<file path="config.mk">
export PLATFORM = ihp-sg13g2
export DESIGN_NAME = addsub_arbiter
export DESIGN_NICKNAME = d
export VERILOG_FILES = /design/src/rtl/addsub_pkg.sv /design/src/rtl/addsub_unit.sv /design/src/rtl/addsub_arbiter.sv
export SDC_FILE = /design/constraint.sdc
export NUM_CORES = 1
export LEC_CHECK = 0
export BUFFER_PORTS_ARGS = -buffer_cell sg13g2_buf_2
export CAP_MARGIN = 20
export CORE_MARGIN = 20
export CORE_UTILIZATION = 25
export DETAILED_ROUTE_END_ITERATION = 7
export PLACE_DENSITY = 0.56
export SETUP_SLACK_MARGIN = 0.05
export SLEW_MARGIN = 20
export SYNTH_ARGS = -nofsm -noshare
export SYNTH_HDL_FRONTEND = slang
export SYNTH_SLANG_ARGS = --single-unit
</file>
<file path="constraint.sdc">
create_clock -name clk -period 2.61 [get_ports clk]
set_clock_uncertainty 0.15 [all_clocks]
set_input_delay 0.261 -clock clk [delete_from_list [all_inputs] [get_ports clk]]
set_output_delay 0.261 -clock clk [all_outputs]
set_load 0.005 [all_outputs]
</file>
<file path="src/rtl/addsub_pkg.sv">
// Shared constants for the add/subtract arbiter: default width, output FSM
// encoding and requester identifiers.
package addsub_pkg;

    localparam int WIDTH_DEFAULT = 4;

    localparam logic [0:0] ST_EMPTY = 1'b0;
    localparam logic [0:0] ST_FULL  = 1'b1;

    localparam logic ID_REQ0 = 1'b0;
    localparam logic ID_REQ1 = 1'b1;

    // Two's-complement overflow from the carries around the sign bit.
    function automatic logic ovf_flag(input logic c_msb_in, input logic c_msb_out);
        return c_msb_in ^ c_msb_out;
    endfunction

endpackage

</file>
<file path="src/rtl/addsub_unit.sv">
// Combinational ripple-carry adder/subtractor: sum = a + (b ^ {W{sub}}) + sub.
// Exposes the carry into the MSB so the caller can derive signed overflow.
module addsub_unit #(
    parameter int WIDTH = 4
) (
    input  logic [WIDTH-1:0] i_a,
    input  logic [WIDTH-1:0] i_b,
    input  logic             i_sub,
    output logic [WIDTH-1:0] o_sum,
    output logic             o_cout,
    output logic             o_c_msb
);

    always_comb begin
        logic v_c;
        logic v_b;
        // NOTE: every output gets a default before the loop so no path leaves one unassigned (no latch).
        v_c     = i_sub;
        v_b     = 1'b0;
        o_sum   = '0;
        o_c_msb = 1'b0;
        for (int i = 0; i < WIDTH; i++) begin
            v_b      = i_b[i] ^ i_sub;
            o_sum[i] = i_a[i] ^ v_b ^ v_c;
            if (i == WIDTH - 1) begin
                o_c_msb = v_c;
            end
            v_c = (i_a[i] & v_b) | (v_c & (i_a[i] ^ v_b));
        end
        o_cout = v_c;
    end

endmodule

</file>
<file path="src/rtl/addsub_arbiter.sv">
// Two requesters share one adder/subtractor under round-robin arbitration;
// a single result register with a valid/ready handshake holds each answer.
module addsub_arbiter
    import addsub_pkg::*;
#(
    parameter int WIDTH = WIDTH_DEFAULT
) (
    input  logic             clk,
    input  logic             rst,
    input  logic             req0,
    input  logic             req1,
    input  logic             m0,
    input  logic             m1,
    input  logic [WIDTH-1:0] a0,
    input  logic [WIDTH-1:0] b0,
    input  logic [WIDTH-1:0] a1,
    input  logic [WIDTH-1:0] b1,
    output logic             gnt0,
    output logic             gnt1,
    output logic             res_valid,
    input  logic             res_ready,
    output logic [WIDTH-1:0] res_sum,
    output logic             res_cout,
    output logic             res_ovf,
    output logic             res_id
);

    logic [0:0]       r_state;
    logic             r_last;
    logic [WIDTH-1:0] r_sum;
    logic             r_cout;
    logic             r_ovf;
    logic             r_id;

    logic             w_full;
    logic             w_accept_ok;
    logic             w_win0;
    logic             w_win1;
    logic             w_gnt0;
    logic             w_gnt1;
    logic             w_any_gnt;
    logic [WIDTH-1:0] w_a;
    logic [WIDTH-1:0] w_b;
    logic             w_m;
    logic [WIDTH-1:0] w_sum;
    logic             w_cout;
    logic             w_c_msb;

    assign w_full      = (r_state == ST_FULL);
    assign w_accept_ok = (r_state == ST_EMPTY) || (w_full && res_ready);

    // On contention the requester that was not granted last time wins.
    assign w_win0 = req0 && (!req1 || (r_last == ID_REQ1));
    assign w_win1 = req1 && (!req0 || (r_last == ID_REQ0));

    assign w_gnt0    = !rst && w_accept_ok && w_win0;
    assign w_gnt1    = !rst && w_accept_ok && w_win1;
    assign w_any_gnt = w_gnt0 || w_gnt1;

    assign w_a = w_gnt1 ? a1 : a0;
    assign w_b = w_gnt1 ? b1 : b0;
    assign w_m = w_gnt1 ? m1 : m0;

    addsub_unit #(
        .WIDTH (WIDTH)
    ) u_addsub (
        .i_a     (w_a),
        .i_b     (w_b),
        .i_sub   (w_m),
        .o_sum   (w_sum),
        .o_cout  (w_cout),
        .o_c_msb (w_c_msb)
    );

    // NOTE: sequential state uses non-blocking assignments so every register samples pre-edge values.
    always_ff @(posedge clk) begin
        if (rst) begin
            r_state <= ST_EMPTY;
            r_last  <= ID_REQ1;
            r_sum   <= '0;
            r_cout  <= 1'b0;
            r_ovf   <= 1'b0;
            r_id    <= ID_REQ0;
        end else if (w_any_gnt) begin
            r_state <= ST_FULL;
            r_last  <= w_gnt1 ? ID_REQ1 : ID_REQ0;
            r_sum   <= w_sum;
            r_cout  <= w_cout;
            r_ovf   <= ovf_flag(w_c_msb, w_cout);
            r_id    <= w_gnt1 ? ID_REQ1 : ID_REQ0;
        end else if (w_full && res_ready) begin
            r_state <= ST_EMPTY;
        end
    end

    assign gnt0      = w_gnt0;
    assign gnt1      = w_gnt1;
    assign res_valid = w_full;
    assign res_sum   = r_sum;
    assign res_cout  = r_cout;
    assign res_ovf   = r_ovf;
    assign res_id    = r_id;

endmodule

</file>
**After elaboration in Yosys (flattened, before gate mapping)**

Index checks and enable logic that the tools add are counted.

- Multiplexer cells: 6
- Reduce and logical (&&, ||, !) cells: 14
- Bitwise operators: 27

Operators with widths:

| cell | count |
|---|---|
| XOR 1 bit | 13 |
| bitwise AND 1 bit | 8 |
| 2-to-1 mux 4 bit | 2 |
| logical AND 1 bit | 6 |
| logical OR 1 bit | 4 |
| 2-to-1 mux 1 bit | 4 |
| OR 1 bit | 4 |
| logical NOT 1 bit | 3 |
| NOT 1 bit | 2 |
| nonzero test 2 bit | 1 |

- Bits of input ports: 23
- Output and inout bits: 10
- Register bits: 9
- Word-level logic and storage cells: 53

**Logic depth before layout (Yosys ltp)**

Gate-level depths: netlist (run 1).

- Depth after elaboration: 16
- Gate-level depth with buffers: 9
- Depth with buffers taken out: 7

**Hierarchy**

A second synthesis (run 1) with hierarchy kept.

- Cell total of the unflattened synthesis: 104
- Area, all modules: 1498.7 um^2

Modules (own cells, without submodules):

| module | cells an instance | instances | area an instance (um^2) | sequential area each (um^2) |
|---|---|---|---|---|
| addsub_arbiter | 57 | 1 | 961.6 | 440.9 |
| addsub_unit | 47 | 1 | 537.1 | 0.0 |

**Least setup slack after synthesis (run 1)**

Ideal clock, no wire load.

- Path type: input port to flip-flop
- Start: in res_ready
- End: reg r_ovf, in the netlist res_ovf
- Data arrival time: 1.118 ns
- Path buffers: 1
- Setup slack: 1.223 ns
- Setup time: 0.119 ns
- Data required time: 2.341 ns
- Stages on the path: 8
- Path through: nand2b_2 > nand4_1 > buf_4 > a21o_1 > o21ai_1 > a21oi_2 > a21o_1 > a21o_1

- Cells in the longest elaborated chain, start to end: 16
- Elaborated cells on any way between the ends: 30
- Those cells by class: mux (3); bitwise (21); reduce/logical (6)

RTL lines:

| element | line | source |
|---|---|---|
| from (decl) | addsub_arbiter.sv:21 | `input logic res_ready,` |
| logical AND 1 bit (*) | addsub_arbiter.sv:50 | `assign w_accept_ok = (r_state == ST_EMPTY) \|\| (w_full && res_ready);` |
| logical OR 1 bit (*) | addsub_arbiter.sv:50 |  |
| logical AND 1 bit (*) | addsub_arbiter.sv:56, addsub_arbiter.sv:57 |  |
| logical AND 1 bit | addsub_arbiter.sv:57 | `assign w_gnt1 = !rst && w_accept_ok && w_win1;` |
| 2-to-1 mux 4 bit or 2-to-1 mux 1 bit (tied branches) | addsub_arbiter.sv:61, addsub_arbiter.sv:62 |  |
| XOR 1 bit | addsub_unit.sv:23 | `v_b = i_b[i] ^ i_sub;` |
| XOR 1 bit | addsub_unit.sv:28 | `v_c = (i_a[i] & v_b) \| (v_c & (i_a[i] ^ v_b));` |
| bitwise AND 1 bit | addsub_unit.sv:28 |  |
| OR 1 bit | addsub_unit.sv:28 |  |
| bitwise AND 1 bit | addsub_unit.sv:28 |  |
| OR 1 bit | addsub_unit.sv:28 |  |
| bitwise AND 1 bit | addsub_unit.sv:28 |  |
| OR 1 bit | addsub_unit.sv:28 |  |
| bitwise AND 1 bit | addsub_unit.sv:28 |  |
| OR 1 bit | addsub_unit.sv:28 |  |
| XOR 1 bit | addsub_pkg.sv:15 | `return c_msb_in ^ c_msb_out;` |
| to (signal assigned) | addsub_arbiter.sv:89 | `r_ovf <= ovf_flag(w_c_msb, w_cout);` |
| to (decl) | addsub_arbiter.sv:32 | `logic r_ovf;` |

Every way passes the cells marked *; elsewhere a longest branch is shown, timed or not.
A chain may end at the register's enable or synchronous reset.

**Final worst setup path (run 1)**

- Start: in rst
- End: reg r_sum[3], in the netlist res_sum[3]

- Cells in the longest elaborated chain, start to end: 13
- Elaborated cells on any way between the ends: 26
- Those cells by class: mux (3); bitwise (18); reduce/logical (5)

RTL lines:

| element | line | source |
|---|---|---|
| from (decl) | addsub_arbiter.sv:9 | `input logic rst,` |
| logical NOT 1 bit | addsub_arbiter.sv:56, addsub_arbiter.sv:57 |  |
| logical AND 1 bit | addsub_arbiter.sv:56, addsub_arbiter.sv:57 |  |
| logical AND 1 bit | addsub_arbiter.sv:57 |  |
| 2-to-1 mux 4 bit or 2-to-1 mux 1 bit (tied branches) | addsub_arbiter.sv:61, addsub_arbiter.sv:62 |  |
| XOR 1 bit | addsub_unit.sv:23 |  |
| XOR 1 bit | addsub_unit.sv:28 |  |
| bitwise AND 1 bit | addsub_unit.sv:28 |  |
| OR 1 bit | addsub_unit.sv:28 |  |
| bitwise AND 1 bit | addsub_unit.sv:28 |  |
| OR 1 bit | addsub_unit.sv:28 |  |
| bitwise AND 1 bit | addsub_unit.sv:28 |  |
| OR 1 bit | addsub_unit.sv:28 |  |
| XOR 1 bit | addsub_unit.sv:24 | `o_sum[i] = i_a[i] ^ v_b ^ v_c;` |
| to (signal assigned) | addsub_arbiter.sv:87 | `r_sum <= w_sum;` |
| to (decl) | addsub_arbiter.sv:30 | `logic [WIDTH-1:0] r_sum;` |

Parallel ways exist; a longest one is shown, timed or not.

==> results.toml, run 1 <==
[clocking]
postCtsHoldBufs = 0
cts_buffers = 3
clk_latency_ns = 0.17
cts_root_buffer = "buf_4"
cts_sinks = 9
cts_setup_buffers = 0
cts_buffer_depth = 2
post_cts_resized = 0
htreeDepth = 1
cts_tree = "built"
clk_pin_slew_ns = 0.04

[worst_setup_path]
worstSetupEndpointType = "flop"
r2r-start = "r_last$_SDFFE_PP1P_"
worst_setup_path_start_kind = "input pin"
path_class = "input pin to flop"
timing.rr.end = "res_sum[3]$_SDFFE_PP0P_"
worstRegToRegCells = 8
slowest_delay_ns = 0.24
arrival_ns = 1.44
crit_start = "rst"
cpLargestDelayFamily = "buffers and inverters"
crit_end = "res_sum[3]$_SDFFE_PP0P_"
worst_path_max_delay_cell = "nand4_1"
reg2reg_slack_ns = 1.08
worstPathMaxFanout = 8
required_ns = 2.50
crit_buf_inv = 3
crit_path_cell_trace = "buf_2 -> inv_2 -> nand4_1 -> buf_1 -> mux2_1 -> nand2_1 -> a21oi_2 -> xor2_1 -> o21ai_1"
cp.depth = 9

[sta]
slew_headroom = 0.899
period_share = 0.593
hold_viol_final = 0
tns_ns = 0
worst_pin_slew_ns = 0.254
drv_slew = 0
drv_fanout = 0
hold_slack_ns = 0.128
min_period_ns = 1.55
max_freq_mhz = 646
setup_viol = 0
rsz0062_at_grt = "false"

[place]
dp_hpwl_um = 2740
port_buffers = 32
place_area_um2 = 1730
gp_congestion = 0.594

[power]
p_comb_frac = 0.261
pwr-share-seq = 0.548
swShare = 0.222
net-switching-power_mw = 0.0854
p_total_mw = 0.384
clockPowerShare = 0.191
internal_power_mw = 0.298
ir_drop_mv = 1.26
leakagePower_nw = 206
powerDensity_nw_per_um2 = 216

[hold_path]
min_path_type = "input pin to flop"
holdCritStartpoint = "rst"

[detailed_routing]
drcViolationCount = 0
routed-wl-metal3_um = 1760
post_drt_via_cell_ratio = 5.38
initialDrtViolationCount = 47
wl_per_cell_um = 21.9
ant_nets = 0
drt-total-wl_um = 3150
wl_metal4_um = 26
via_count = 775
drt-metal2-wl_um = 1370
dr.pass1.iters = 4

[floorplan]
initial_core_util = 0.275
die_h_um = 114
placementRows = 18
dieArea_um2 = 13100
die_x_um = 114
ios = 33
core_area_um2 = 5030
nWellTaps = 0

[final_layout]
multiInputGateArea_um2 = 884
diodes = 0
layout.nets = 168
stdcell_area_um2 = 1770
num-fill-cells = 358
final_core_util = 0.353
register_area_um2 = 441
drive_gt1_frac = 0.264
area_growth_pct = 28.2

[synth]
synthesis.area_um2 = 1380
synth_common_cells = "nor2_1 (12), o21ai_1 (11), nand2_1 (10), xor2_1 (10), dfrbpq_1 (9)"
netlist_instances = 100
synth.distinct_cells = 24
yosysTopAreaCellShare = 0.318
yosysWarningCount = 1
ys_seq_area_frac = 0.318
synth_most_common_cell = "nor2_1"
ys_seq_elements = 9
synthTopCellsByArea = "dfrbpq_1 (32%), xor2_1 (10%), xnor2_1 (7.3%)"
post-synth-top-area-cell = "dfrbpq_1"
avgSynthCellArea_um2 = 13.8
synth_ff_type = "dfrbpq_1"

[global_routing]
antenna_found_initial = 0
grt_pass1_wl_um = 4920
track_usage = 0.0343
grt_pass1_vias = 820
grt_overflow = 0
grt_start_max_net_pins = 9

[status]
status = "finished clean"

[flow_run]
maxCapViolCount = 0
==> cell type report <==
class                      count  area share
timing repair buffer          35       0.176
sequential                     9       0.248
inverter                       4      0.0133
clock buffer                   3      0.0245
tie                            9      0.0368
clock inverter                 1     0.00307
multi-input combinational     83       0.498
==> state kept, by name, summed over array words and instances, names as in the netlist <==
name,count
res_id,1
res_ovf,1
r_last,1
res_sum,4
res_valid,1
res_cout,1
==> worst min-delay path by stage <==
| stage | end | slack (ns) | depth (start not counted) |
|---|---|---|---|
| 3_5_place_dp | res_sum[2]$_SDFFE_PP0P_ | 0.14 | 2 |
| 3_3_place_gp | res_sum[3]$_SDFFE_PP0P_ | 0.14 | 2 |
| 5_1_grt | res_sum[2]$_SDFFE_PP0P_ | 0.13 | 2 |
| 2_1_floorplan | res_sum[2]$_SDFFE_PP0P_ | 0.12 | 2 |
| 6_report | res_sum[2]$_SDFFE_PP0P_ | 0.13 | 2 |
| 4_1_cts | res_sum[2]$_SDFFE_PP0P_ | 0.12 | 2 |
==> kinds of logic (layout without fill, tap and decap cells) <==
kind of cell / after synthesis / after routing / synth area share
multiplexers: 4 / 4 / 0.0524
flip-flops: 9 / 9 / 0.318
AO/OA/AOI/OAI: 25 / 25 / 0.181
XOR/XNOR: 17 / 17 / 0.178
AND/OR/NAND/NOR: 37 / 37 / 0.227
other: 1 / 9 / 0.00524
buffers and inverters: 7 / 43 / 0.0380
==> layout by cell type, fill, tap and decap left out <==
cell type	count
buf_4	3
nand2_1	10
nor2_1	12
xor2_1	10
a21oi_2	1
a21o_1	3
nor2b_1	4
a21oi_1	8
inv_2	1
inv_1	4
nand2b_2	1
a221oi_1	1
dfrbpq_1	9
nand4_1	1
mux2_1	4
or3_1	1
a22oi_1	1
xnor2_1	7
o21ai_1	11
and3_1	2
buf_2	32
nand3_1	3
tiehi	9
nor3_1	3
buf_1	3
==> metrics by stage <==
step | cells | worst slack (ns)
after floorplan | 108 | 1.22
after global placement | 140 | 0.951
after detailed placement | 140 | 0.891
after CTS | 144 | 1.05
after global routing | 144 | 0.923
final | 144 | 1.06
==> layer usage <==
| layer | part of all wire | track usage | vias to the layer above |
|---|---|---|---|
| Metal1 | - | - | 425 |
| Metal2 | 0.44 | 0.0732 | 344 |
| Metal4 | 0.0082 | 0 | 0 |
| Metal3 | 0.56 | 0.0648 | 6 |
| Metal5 | 0 | 0 | - |
==> power groups by stage <==
stage               clock (mW)  sequential, mW  combinational, mW
finish                  0.0733           0.210              0.100
global route            0.0807           0.212              0.113
CTS                     0.0754           0.211              0.101
detailed placement           0           0.213              0.101
global placement             0           0.212             0.0986
floorplan                    0           0.212             0.0606
Power figures use the tool's default switching activity.
==> run 2: changes to the inputs <==
ABC_AREA = 1   (was default)
clock period = 1.6 ns   (was 2.61 ns; I/O delays follow)
==> results.toml, run 2 <==
[synth]
synthTopCellsByArea = "dfrbpq_1 (32%), nand2_1 (13%), o21ai_1 (7.9%)"
netlist_instances = 106
synthXorXnorAreaFrac = 0.0738
synthesis.area_um2 = 1380
synth_common_cells = "nand2_1 (24), o21ai_1 (12), dfrbpq_1 (9), inv_1 (9), nand2b_1 (8)"
yosysWarningCount = 1
yosysTopAreaCellShare = 0.320
synth_ff_type = "dfrbpq_1"
post-synth-top-area-cell = "dfrbpq_1"
avgSynthCellArea_um2 = 13.0
synth.distinct_cells = 22
ys_seq_area_frac = 0.320
synth_simple_gate_area_frac = 0.324
synth_comb_area_leader = "simple AND/OR/NAND/NOR gates"
ys_seq_elements = 9
synth-compound-area-share = 0.178
synth_most_common_cell = "nand2_1"
muxShareOfSynthArea = 0

[worst_setup_path]
arrival_ns = 1.38
worstPathMaxFanout = 6
reg2reg_slack_ns = 0.12
timing.rr.end = "res_ovf$_SDFFE_PP0P_"
worstSetupEndpointType = "flop"
required_ns = 1.50
path_class = "flop to flop"
crit_end = "res_ovf$_SDFFE_PP0P_"
worst_setup_path_start_kind = "flop"
crit_start = "res_valid$_SDFFE_PP0P_"
worstRegToRegCells = 13
r2r-start = "res_valid$_SDFFE_PP0P_"

[global_routing]
grt_start_max_net_pins = 9
track_usage = 0.0338
grt_overflow = 0
grt_pass1_vias = 852
antenna_found_initial = 0
grt_pass1_wl_um = 4860

[sta]
setup_ws_ns = 0.118
tns_ns = 0
drv_slew = 0
hold_viol_final = 0
slew_headroom = 0.927
drv_fanout = 0
worst_pin_slew_ns = 0.183
min_period_ns = 1.48
rsz0062_at_grt = "true"
setup_viol = 0
max_freq_mhz = 675
period_share = 0.926

[final_layout]
layout.nets = 185
area_growth_pct = 36.1
layout_common_cells = "buf_2 (36), nand2_1 (19), o21ai_1 (12)"
final_common_cell = "buf_2"
diodes = 0
final_core_util = 0.373
stdcell_area_um2 = 1870
largest_reg_flops = 4
drive_gt1_frac = 0.398

[detailed_routing]
ant_nets = 0
drcViolationCount = 0
drt-total-wl_um = 3010
initialDrtViolationCount = 24
wl_metal4_um = 33
routed-wl-metal3_um = 1520
via_count = 767
drt-metal2-wl_um = 1450
dr.pass1.iters = 4
post_drt_via_cell_ratio = 4.76
wl_per_cell_um = 18.7

[clocking]
cts_sinks = 9
cts_tree = "built"
clk_latency_ns = 0.17
cts_buffers = 3
cts_buffer_depth = 2
clk_pin_slew_ns = 0.04
htreeDepth = 1
cts_root_buffer = "buf_4"

[floorplan]
core_area_um2 = 5030
placementRows = 18
die_x_um = 114
die_h_um = 114
ios = 33
initial_core_util = 0.274
nWellTaps = 0
dieArea_um2 = 13000

[power]
p_total_mw = 0.643
leakagePower_nw = 204
ir_drop_mv = 2.06
internal_power_mw = 0.492
clockPowerShare = 0.191
p_comb_frac = 0.282
swShare = 0.234
net-switching-power_mw = 0.151
pwr-share-seq = 0.527
powerDensity_nw_per_um2 = 343

[status]
status = "finished clean"

[place]
gp_congestion = 0.524
place_area_um2 = 1720
post-place-ws_ns = 0.0402
port_buffers = 32
dp_hpwl_um = 2580

[hold_path]
min_path_type = "input pin to flop"

[flow_run]
maxCapViolCount = 0
==> run 2: cell types whose count changed after synthesis, moves of 4 or more <==
cell,change
nand2b_1,+8
nand2_1,+14
inv_1,+6
nand3_1,+4
mux2_1,-4
nor2_1,-8
a21oi_2,+4
xor2_1,-8
==> run 2: metal layers <==
| metal | vias up | share of wire | GRT usage |
|---|---|---|---|
| Metal1 | 452 | - | - |
| Metal2 | 309 | 0.48 | 0.0792 |
| Metal3 | 6 | 0.51 | 0.0585 |
| Metal4 | 0 | 0.011 | 0 |
| Metal5 | - | 0 | 0 |
==> run 2: power by group through the flow <==
stage | Sequential (mW) | Combinational, mW | Clock (mW)
3_3_place_gp | 0.341 | 0.166 | 0
5_1_grt | 0.340 | 0.203 | 0.140
2_1_floorplan | 0.341 | 0.115 | 0
3_5_place_dp | 0.341 | 0.169 | 0
4_1_cts | 0.338 | 0.173 | 0.127
6_report | 0.339 | 0.181 | 0.123
==> run 2: worst min-delay path by stage <==
| stage | start | endpoint | slack, ns | cells after the start |
|---|---|---|---|---|
| 2_1_floorplan | rst | res_cout$_SDFFE_PP0P_ | 0.06 | 1 |
| 3_3_place_gp | res_id$_SDFFE_PP0P_ | res_id$_SDFFE_PP0P_ | 0.15 | 2 |
| 3_5_place_dp | res_cout$_SDFFE_PP0P_ | res_cout$_SDFFE_PP0P_ | 0.15 | 2 |
| 4_1_cts | res_ready | res_valid$_SDFFE_PP0P_ | 0.05 | 4 |
| 5_1_grt | res_ready | res_valid$_SDFFE_PP0P_ | 0.06 | 4 |
| 6_report | res_ready | res_valid$_SDFFE_PP0P_ | 0.05 | 4 |
==> run 2: final cells by class <==
class / instances / area [um2]
multi-input cells: 83 / 822
fillers: 348 / 3160
tie cells: 9 / 65.3
flip-flops and latches: 9 / 445
inverters: 11 / 67.1
clock inverters: 1 / 5.44
repair buffers: 45 / 426
clock buffers: 3 / 43.5
==> run 2: critical path: stages, from the launching register on <==
cell and delay, ns:
dfrbpq_2 0.20, a21oi_2 0.09, nand2_2 0.12, buf_1 0.10, nand2b_1 0.05, nand2_2 0.06
xnor2_1 0.12, nand2b_2 0.06, nand2_2 0.04, nor2b_2 0.14, nor3_2 0.05, nor2b_2 0.06
nand2_1 0.07, a21oi_2 0.06
==> run 2: repair_timing <==
item                                   4_1_cts  5_1_grt
setup endpoints to repair                    0        6
setup buffers                                0        4
gates resized for setup                      0       16
hold buffers                                 2        0
endpoints found under the hold margin        2        0
==> run 2: cells by family (layout without fill, tap and decap cells) <==
kind of cell    count (synthesis)  after routing
compound gates                 24             24
xor+xnor                        7              7
buf+inv                        13             60
flops                           9              9
other cells                     1              9
simple gates                   52             52
==> run 2: through the flow <==
step                      hold slack, ns  instances
after floorplan                   0.0599        114
after global placement             0.151        152
after detailed placement           0.150        152
after CTS                         0.0488        158
after global routing              0.0575        161
final                             0.0505        161
